--- src/rtl/mult_pkg.sv ---
// Shared definitions for the multiplier datapath: default operand geometry,
// slice-index width helper and the operand-streaming state encoding.
package mult_pkg;

    localparam int DEF_WIDTH = 8;
    localparam int DEF_SLICE = 2;

    // Index width never collapses to zero bits, even for a single slice.
    function automatic int idx_width(input int n);
        if (n <= 1) begin
            return 1;
        end else begin
            return $clog2(n);
        end
    endfunction

    typedef enum logic [0:0] {
        IDLE   = 1'b0,
        STREAM = 1'b1
    } state_t;

endpackage

--- src/rtl/slice_select.sv ---
// Combinational slice picker: maps a stream step and order to a slice position
// and extracts that slice from the operand. Shared with the partial-product sequencer.
module slice_select
    import mult_pkg::*;
#(
    parameter int WIDTH = DEF_WIDTH,
    parameter int SLICE = DEF_SLICE,
    localparam int NSLICE = WIDTH / SLICE,
    localparam int IDXW = idx_width(NSLICE)
) (
    input  logic [WIDTH-1:0] operand,
    input  logic [IDXW-1:0]  count,
    input  logic             msb_first,
    output logic [SLICE-1:0] slice_out,
    output logic [IDXW-1:0]  slice_idx
);

    logic [IDXW-1:0]  w_idx;
    logic [SLICE-1:0] w_slice;

    // Step-to-position mapping as an AND-OR mux over constant positions.
    always_comb begin
        w_idx = {IDXW{1'b0}};
        for (int i = 0; i < NSLICE; i++) begin
            w_idx = w_idx | ({IDXW{count == IDXW'(i)}} &
                             (msb_first ? IDXW'(NSLICE - 1 - i) : IDXW'(i)));
        end
    end

    // Slice extraction with constant-width part-selects only.
    always_comb begin
        w_slice = {SLICE{1'b0}};
        for (int i = 0; i < NSLICE; i++) begin
            w_slice = w_slice | ({SLICE{w_idx == IDXW'(i)}} & operand[i*SLICE +: SLICE]);
        end
    end

    assign slice_idx = w_idx;
    assign slice_out = w_slice;

endmodule

--- src/rtl/operand_slice_register.sv ---
// Operand register for the multiplier: holds a WIDTH-bit operand as parallel slices
// and streams those slices one per cycle over a valid/ready handshake.
module operand_slice_register
    import mult_pkg::*;
#(
    parameter int WIDTH = DEF_WIDTH,
    parameter int SLICE = DEF_SLICE,
    localparam int NSLICE = WIDTH / SLICE,
    localparam int IDXW = idx_width(NSLICE)
) (
    input  logic             clk,
    input  logic             rst,
    input  logic             ld,
    input  logic             msb_first,
    input  logic [WIDTH-1:0] in,
    output logic             ld_ready,
    output logic [WIDTH-1:0] slices,
    output logic [SLICE-1:0] slice_out,
    output logic [IDXW-1:0]  slice_idx,
    output logic             slice_valid,
    input  logic             slice_ready,
    output logic             last
);

    if (SLICE < 1 || (WIDTH % SLICE) != 0) begin : g_bad_geometry
        $error("operand_slice_register: WIDTH must be a positive multiple of SLICE");
    end

    localparam logic [IDXW-1:0] LAST_CNT = IDXW'(NSLICE - 1);

    state_t            r_state;
    logic [WIDTH-1:0]  r_slices;
    logic              r_order;
    logic [IDXW-1:0]   r_cnt;
    logic              r_valid;

    logic              w_last;
    logic              w_accept;

    assign w_last   = r_valid && (r_cnt == LAST_CNT);
    // Combinational from slice_ready so a new operand follows the last slice with no bubble.
    assign ld_ready = (r_state == IDLE) || (w_last && slice_ready);
    assign w_accept = ld && ld_ready;

    // Load/stream control: capture on accept, advance on each transfer, idle after the last.
    always_ff @(posedge clk or posedge rst) begin
        if (rst) begin
            r_state  <= IDLE;
            r_slices <= {WIDTH{1'b0}};
            r_order  <= 1'b0;
            r_cnt    <= {IDXW{1'b0}};
            r_valid  <= 1'b0;
        end else begin
            case (r_state)
                IDLE: begin
                    if (w_accept) begin
                        r_state  <= STREAM;
                        r_slices <= in;
                        r_order  <= msb_first;
                        r_cnt    <= {IDXW{1'b0}};
                        r_valid  <= 1'b1;
                    end
                end
                STREAM: begin
                    if (w_accept) begin
                        r_state  <= STREAM;
                        r_slices <= in;
                        r_order  <= msb_first;
                        r_cnt    <= {IDXW{1'b0}};
                        r_valid  <= 1'b1;
                    end else if (r_valid && slice_ready) begin
                        if (w_last) begin
                            r_state <= IDLE;
                            r_valid <= 1'b0;
                        end else begin
                            r_cnt <= r_cnt + IDXW'(1);
                        end
                    end
                end
                default: begin
                    r_state <= IDLE;
                    r_valid <= 1'b0;
                end
            endcase
        end
    end

    slice_select #(
        .WIDTH (WIDTH),
        .SLICE (SLICE)
    ) u_slice_select (
        .operand   (r_slices),
        .count     (r_cnt),
        .msb_first (r_order),
        .slice_out (slice_out),
        .slice_idx (slice_idx)
    );

    assign slices      = r_slices;
    assign slice_valid = r_valid;
    assign last        = w_last;

endmodule

--- config.mk ---
export PLATFORM = asap7
export DESIGN_NAME = operand_slice_register
export DESIGN_NICKNAME = d
export VERILOG_FILES = /design/src/rtl/mult_pkg.sv /design/src/rtl/slice_select.sv /design/src/rtl/operand_slice_register.sv
export SDC_FILE = /design/constraint.sdc
export NUM_CORES = 1
export LEC_CHECK = 0
export ABC_CLOCK_PERIOD_IN_PS = 370
export BUFFER_PORTS_ARGS = -buffer_cell BUFx2_ASAP7_75t_R
export CAP_MARGIN = 20
export CORE_ASPECT_RATIO = 1.2
export CORE_MARGIN = 1
export CORE_UTILIZATION = 53
export CORNER = BC
export DETAILED_ROUTE_END_ITERATION = 8
export GPL_TIMING_DRIVEN = 0
export PLACE_DENSITY = 0.84
export SKIP_CTS_REPAIR_TIMING = 1
export SYNTH_ARGS = -nofsm -noshare
export SYNTH_HDL_FRONTEND = slang
export SYNTH_SLANG_ARGS = --single-unit
--- constraint.sdc ---
# times in ps, capacitances in fF
create_clock -name clk -period 370 [get_ports clk]
set_input_delay 55.5 -clock clk [delete_from_list [all_inputs] [get_ports clk]]
set_output_delay 55.5 -clock clk [all_outputs]
set_load 5 [all_outputs]
; ---- Word level (Yosys, flattened, before mapping)
; Index checks and enable logic that the tools add are counted.
[classes]
mux = 21
n_eq_ne = 10
n_bitwise = 15
n_addsub = 1
reduce_logical = 9
[op_table]
columns = op, n
row1 = $and 2x2->2, 8
row2 = $mux 2, 8
row3 = $or 2x2->2, 6
row4 = $mux 1, 9
row5 = $eq 2x2->1 const B, 4
row6 = $mux 8, 1
row7 = $ne 3x1->1 const B, 2
row8 = $reduce_and 3->1, 2
row9 = $eq 2x1->1 const B, 2
row10 = $logic_and 1x1->1, 4
row11 = $logic_not 2->1, 2
row12 = $pmux 1 s2, 2
row13 = $pmux 2 s2, 1
row14 = $ne 3x2->1 const B, 1
row15 = $add 2x1->2 const B, 1
row16 = $ne 2x2->1 const B, 1
row17 = $logic_or 1x1->1, 1
row18 = $not 1->1, 1
[totals]
wordCells = 61
regBits = 13
in_bits = 13
output_inout_bits = 15

; ---- Depth between registers and ports, before layout
; Gate-level depths: netlist of the first run.
[depth]
word_depth = 10
mapped_depth = 5
depth_no_buf = 4

; ---- Modules after synthesis
; A second synthesis of the first run with hierarchy kept.
[unflattened]
hier_cells = 102
area_unflattened_um2 = 13.676
[modules_own_cells]
columns = module, instances, area_each_um2, cells_per_inst
row1 = operand_slice_register, 1, 12.116, 86
row2 = slice_select, 1, 1.560, 16

; ---- Worst setup path before layout of the first run
; OpenSTA, ideal clock, no wires.
[synth_path]
path_type = reg2out
start = register r_cnt[0]
end = output slice_out[0]
slack_ps = 164.7
t_required_ps = 314.5
n_path_buf = 0
stages_incl_launch_ff = 5
arrival_time_ps = 149.8
cell_sequence = DFFASRHQNx1 > XOR2x2 > NAND2x1 > OA211x2 > AO21x2
[synth_via]
elab_chain_len = 10
word_cells_on_any_way = 22
classes_between = eq/ne (6) / bitwise (14) / reduce/logical (2)
[synth_lines]
columns = element, line
row1 = "start, declared", operand_slice_register.sv:34  ; logic [IDXW-1:0] r_cnt;
row2 = "start signal, assigned", operand_slice_register.sv:51  ; r_cnt <= {IDXW{1'b0}};
row3 = "start signal, assigned", operand_slice_register.sv:60  ; r_cnt <= {IDXW{1'b0}};
row4 = "start signal, assigned", operand_slice_register.sv:69  ; r_cnt <= {IDXW{1'b0}};
row5 = $eq 2x1->1 or $logic_not 2->1 (tied branches), slice_select.sv:25  ; w_idx = w_idx | ({IDXW{count == IDXW'(i)}} &
row6 = $and 2x2->2, slice_select.sv:25
row7 = $or 2x2->2 (2 in a row), slice_select.sv:25
row8 = $or 2x2->2 (*), slice_select.sv:25
row9 = via slice_idx[0], operand_slice_register.sv:19  ; output logic [IDXW-1:0] slice_idx,
row10 = $eq 2x1->1 or $logic_not 2->1 (tied branches), slice_select.sv:34  ; w_slice = w_slice | ({SLICE{w_idx == IDXW'(i)}} & operand[i*SLICE +: SLICE]);
row11 = $and 2x2->2, slice_select.sv:34
row12 = $or 2x2->2 (2 in a row), slice_select.sv:34
row13 = $or 2x2->2 (*), slice_select.sv:34
row14 = "end, declared", operand_slice_register.sv:18  ; output logic [SLICE-1:0] slice_out,
; The timed path passes the listed nets; every way through them passes the cells marked *.

; ---- Final worst setup path of the first run
[layout_path]
start = register r_cnt[0]
end = output slice_out[1]
[layout_via]
elab_chain_len = 10
word_cells_on_any_way = 22
classes_between = eq/ne (6) / bitwise (14) / reduce/logical (2)
[layout_lines]
columns = element, line
row1 = $eq 2x1->1 or $logic_not 2->1 (tied branches), slice_select.sv:25
row2 = $and 2x2->2, slice_select.sv:25
row3 = $or 2x2->2 (2 in a row), slice_select.sv:25
row4 = $or 2x2->2 (*), slice_select.sv:25
row5 = $eq 2x1->1 or $logic_not 2->1 (tied branches), slice_select.sv:34
row6 = $and 2x2->2, slice_select.sv:34
row7 = $or 2x2->2 (2 in a row), slice_select.sv:34
row8 = $or 2x2->2 (*), slice_select.sv:34
; Every way passes the cells marked *; elsewhere a longest branch is shown, timed or not.

==> flow_summary.yaml, run 1 <==
synth:
  synthCells: 78
  syn_area_per_cell_um2: 0.135
  yosysSeqAreaShare_pct: 46.9
  yosysWarningCount: 1
  yosys.area.top_type: "DFFASRHQNx1"
  ys_ff_latch: 13
  yosys.cell_types.count: 18
  syn-cell-area_um2: 10.5
  ys_top_cells_by_area: "DFFASRHQNx1, AO21x1, OA21x2"
  synth_top_area_share_pct: 46.9
sta:
  slew_violations: 0
  fin_crit_sh_pct: 67.7
  setup_tns_ps: 0
  tightest_slew_ps: 78.5
  fin_skew_ps: 2.33
  fmax_ghz: 3.99
  hold_viol_final: 0
  slew_headroom_pct: 75.5
  setup_viol: 0
  rsz0062_at_grt: "no"
  fin_crit_ps: 251
drt:
  vias: 819
  dr.first_iter.drc_count: 18
  first_pass_iters: 3
  drc: 0
  via_per_inst: 5.28
  wirelength_um: 210
  wire_per_inst_um: 1.35
  ant_nets: 0
floorplanning:
  io_pins: 28
  die_h_um: 6.88
  start_util_pct: 57.3
  die_w_um: 6.07
  dieArea_um2: 41.7
  core_um2: 18.3
  num_rows: 17
power:
  power_uw: 67.9
  swShare_pct: 31.7
  p_int_uw: 46.4
  ir_drop_v: 0.00158
  clkPwrFrac_pct: 46.6
  pwr-share-comb_pct: 9.9
  p_leak_nw: 8.00
  p_switching_uw: 21.6
  power_density_mw_per_mm2: 4760
  p_seq_share_pct: 43.5
global_routing:
  grt_pass1_vias: 859
  grt_pass1_wl_um: 353
  track_usage_pct: 6.86
  overflow: 0
  grt_max_degree: 14
clocking:
  clock_path_buffers: 2
  numCtsBuffers: 3
  clk_pin_slew_ps: 17
  cts_sinks: 13
  root_buffer: "BUFx2"
  cts.htree.levels: 1
  clk_latency_ps: 31
  cts_tree: "done"
setup_path:
  critPathLaunchType: "flop"
  crit_required_ps: 315
  rr_endpoint: "slices[6]"
  arrival_ps: 195
  reg2regPathDepth: 5
  crit-reg2reg-launch: "r_cnt[1]"
  cp_max_fo: 9
  r2r_setup_slack_ps: 205
  criticalPathCategory: "reg -> out"
  endpoint_kind: "output pin"
place:
  gp_congestion: 0.503
  dp_hpwl_um: 167
  port_buffers: 27
hold_path:
  hold_path_depth: 2
  hp-start: "in[4]"
  min_to: "slices[4]"
  hold_class: "in -> reg"
final_layout:
  final_cell_mix: "BUFx2, INVx1, AO21x1"
  area.growth.synth_to_final_pct: 35.9
  drive_gt1_share_pct: 43.8
  fillers: 114
  n_antenna_cell: 0
  final_common_cell: "BUFx2"
  fin_nets: 135
flow_run:
  cap_viol_max_count: 0
outcome:
  status: "completed"
per-stage QoR:
| stage | area, µm² | instances | hold slack, ps | utilization (%) | setup WS [ps] |
|---|---|---|---|---|---|
| floorplan | 11.0 | 90 | 58.1 | - | 165 |
| global placement | 14.0 | 151 | 58.5 | 76.3 | 155 |
| detailed placement | 14.0 | 151 | 59.1 | 76.3 | 155 |
| CTS | 14.3 | 155 | 37.1 | 77.9 | 119 |
| global route | 14.3 | 155 | 35.6 | 77.9 | 113 |
| finish | 14.3 | 155 | 37.5 | 77.9 | 119 |
worst max-delay path, stage by stage (launching register included):
cell and delay [ps]:
DFFASRHQNx1 53, XOR2x2 40, NAND2x1 7, OA211x2 26, AO21x2 18, BUFx2 19
power groups by stage:
| stage | combinational [mW] | sequential [mW] | clock [mW] |
|---|---|---|---|
| 6_report | 0.00673 | 0.0296 | 0.0316 |
| 3_5_place_dp | 0.00661 | 0.0305 | 0 |
| 5_1_grt | 0.00706 | 0.0295 | 0.0340 |
| 2_1_floorplan | 0.00301 | 0.0305 | 0 |
| 3_3_place_gp | 0.00654 | 0.0305 | 0 |
| 4_1_cts | 0.00662 | 0.0296 | 0.0319 |
cells in the mapped netlist (all sizes together):
master      n
OA211       2
NAND2       6
DFFASRHQN  13
TIEHI       1
INV        17
BUF         2
OA21       10
XOR2        1
AO21       17
XNOR2       1
AO31        1
NOR2        4
AO33        1
OR3         2
worst max path at each step:
stage,from,to,cells after the start
after floorplan,r_cnt[0],slice_out[0],4
after global placement,r_cnt[0],slice_out[0],5
after detailed placement,r_cnt[0],slice_out[0],5
after CTS,r_cnt[0],slice_out[0],5
after global routing,r_cnt[0],slice_out[0],5
final,r_cnt[0],slice_out[1],5
registers in the layout (all words and copies together), names as in the netlist:
signal	cells
r_cnt	2
r_order	1
r_state	1
slice_valid	1
slices	8
cell families after synthesis:
group | share of synthesized area (%)
AO/OA/AOI/OAI | 30.0
buffers and inverters | 9.57
flip-flops | 46.9
AND/OR/NAND/NOR | 10.1
XOR/XNOR | 3.05
other | 0.416
cell type report:
| class | count | area (µm²) | share of cell area, % |
|---|---|---|---|
| sequential | 13 | 4.93 | 34.5 |
| tap | 34 | 0.991 | 6.94 |
| tie | 13 | 0.569 | 3.98 |
| inverter | 17 | 0.846 | 5.92 |
| buffer | 2 | 0.160 | 1.12 |
| multi-input combinational | 45 | 4.53 | 31.7 |
| clock buffer | 4 | 0.292 | 2.04 |
| timing repair buffer | 27 | 1.97 | 13.8 |
per-layer routing:
metal | wire length (µm) | global-route usage [%] | share of wire [%]
M7 | 0 | 0 | 0
M6 | 0 | 0 | 0
M5 | 16 | 4.30 | 7.6
M4 | 22 | 3.68 | 10
M3 | 107 | 13.4 | 51
M2 | 64 | 12.4 | 30
No activity file was read; power rests on OpenSTA's default activity.
==> run 2, diff against run 1 <==
Settings changed: ABC_CLOCK_PERIOD_IN_PS 370 to 210, CORE_UTILIZATION 53 to 45, PLACE_DENSITY 0.84 to 0.76.
Clock period 370 ps to 210 ps, I/O delays scaled along.
==> run 2 against run 1 <==
The flow now finishes with violations (negative setup slack); first-iteration DRC count fell by 17%; final cell count rose by 5.2%; sequential share of layout area fell by 2.0 points; sequential power rose by 76%; setup slack got worse by 130 ps; sequential cell count did not move; routed wire length rose by 1.4%; count of clock-buffer cells in the layout did not move; clock skew fell by 0.77 ps; power rose by 78%; hold slack got worse by 25 ps; die area rose by 12%; largest cell class unchanged; highest routed layer unchanged.
==> flow_summary.yaml, run 2 (same netlist as run 1, synthesis figures left out) <==
hold_path:
  hold_class: "in -> reg"
  hold_path_depth: 2
sta:
  slew_headroom_pct: 74.6
  fmax_ghz: 4.48
  hold_viol_final: 0
  hold_ws_ps: 12.6
  fin_ws_ps: -13.0
  fin_crit_ps: 223
  setup_viol: 2
  rsz0062_at_grt: "yes"
  slew_violations: 0
  fin_skew_ps: 1.55
  tightest_slew_ps: 81.4
  fin_crit_sh_pct: 106
final_layout:
  area.growth.synth_to_final_pct: 44.1
  largest_reg_flops: 8
  fin_nets: 139
  post-route-util_pct: 67.5
  final_common_cell: "BUFx2"
  drive_gt1_share_pct: 45.6
  final_cell_mix: "BUFx2, INVx1, AO21x1"
  n_antenna_cell: 0
power:
  pwr-share-comb_pct: 9.7
  clkPwrFrac_pct: 47.1
  ir_drop_v: 0.00406
  p_int_uw: 81.7
  power_density_mw_per_mm2: 7970
  p_leak_nw: 9.02
  p_seq_share_pct: 43.1
  swShare_pct: 32.3
  p_switching_uw: 39.0
floorplanning:
  num_rows: 19
  io_pins: 28
  die_w_um: 6.41
  die_h_um: 7.29
  core_um2: 22.4
  dieArea_um2: 46.8
  start_util_pct: 46.8
drt:
  first_pass_iters: 2
  vias: 854
  wire_per_inst_um: 1.31
  drc: 0
  via_per_inst: 5.24
  wirelength_um: 213
  ant_nets: 0
  dr.first_iter.drc_count: 15
clocking:
  clk_pin_slew_ps: 18
  root_buffer: "BUFx2"
  clock_path_buffers: 2
  cts.htree.levels: 1
  clk_latency_ps: 31
  numCtsBuffers: 3
  cts_sinks: 13
  cts_tree: "done"
global_routing:
  grt_max_degree: 14
  grt_pass1_vias: 842
  grt_pass1_wl_um: 340
  overflow: 0
  track_usage_pct: 5.88
setup_path:
  critPathLaunchType: "flop"
  crit_required_ps: 179
  cp_cell_sequence: "XOR2x2 > NAND2x1 > OA211x2 > AO21x2 > BUFx6f"
  cp_max_fo: 5
  arrival_ps: 192
  reg2regPathDepth: 6
  endpoint_kind: "output pin"
  slowest_delay_ps: 55
  criticalPathCategory: "reg -> out"
  cpMaxStageDelayCell: "DFFASRHQNx1"
place:
  gp_congestion: 0.487
  port_buffers: 27
  dp_hpwl_um: 161
  place_ws_ps: 17.9
outcome:
  failed_checks: "negative setup slack"
  status: "finished, violations left"
flow_run:
  cap_viol_max_count: 0
-- run 2: cell types whose count changed in the layout (fill, tap and decap cells not counted), sizes merged --
cell,change
XOR2,+1
BUF,+3
-- run 2: critical path: cells and delay by family, from the launching register on --
family,cells,cell delay (ps)
flip-flops,1,55
AO/OA/AOI/OAI,2,44
XOR/XNOR,1,39
buffers and inverters,1,14
AND/OR/NAND/NOR,1,7
-- run 2: metal layers --
| layer | vias to the layer above | global-route usage, % | wire, µm |
|---|---|---|---|
| M1 | 333 | - | - |
| M5 | 0 | 5.00 | 20 |
| M4 | 19 | 1.88 | 17 |
| M3 | 58 | 11.3 | 98 |
| M2 | 444 | 11.1 | 76 |
| M6 | 0 | 0 | 0 |
| M7 | - | 0 | 0 |
-- run 2: cell type report --
cell class	count	area, µm²
timing repair buffer	30	2.42
buffer	2	0.219
clock buffer	4	0.292
inverter	17	0.846
fill	129	7.29
multi-input combinational	46	4.77
tap	38	1.11
sequential	13	4.93
tie	13	0.569
-- run 2: path summary, 6_finish.rpt --
kind	startpoint	endpoint	slack, ps
worst max-delay path	r_cnt[0]	slice_out[0]	-13
worst min-delay path	in[6]	slices[6]	13
worst max register to register	r_cnt[0]	slices[4]	42
worst min register to register	slices[3]	slices[3]	59
max in group asynchronous	rst	slice_valid	179
min in group asynchronous	rst	slices[0]	16
-- run 2: power groups by stage --
stage          Sequential, mW  Clock (mW)  Combinational (mW)
6_report               0.0521      0.0569              0.0117
5_1_grt                0.0520      0.0601              0.0124
4_1_cts                0.0521      0.0574              0.0116
3_5_place_dp           0.0537           0              0.0116
3_3_place_gp           0.0537           0              0.0116
2_1_floorplan          0.0537           0             0.00530
-- run 2: metrics by stage --
stage | cell area [µm²] | total power [mW] | std cells | setup TNS, ps
after floorplan | 11.0 | 0.0590 | 90 | 0
after global placement | 14.1 | 0.0653 | 155 | 0
after detailed placement | 14.1 | 0.0653 | 155 | 0
after CTS | 14.4 | 0.121 | 159 | -37.2
after global routing | 15.1 | 0.124 | 163 | -35.2
final | 15.1 | 0.121 | 163 | -25.8
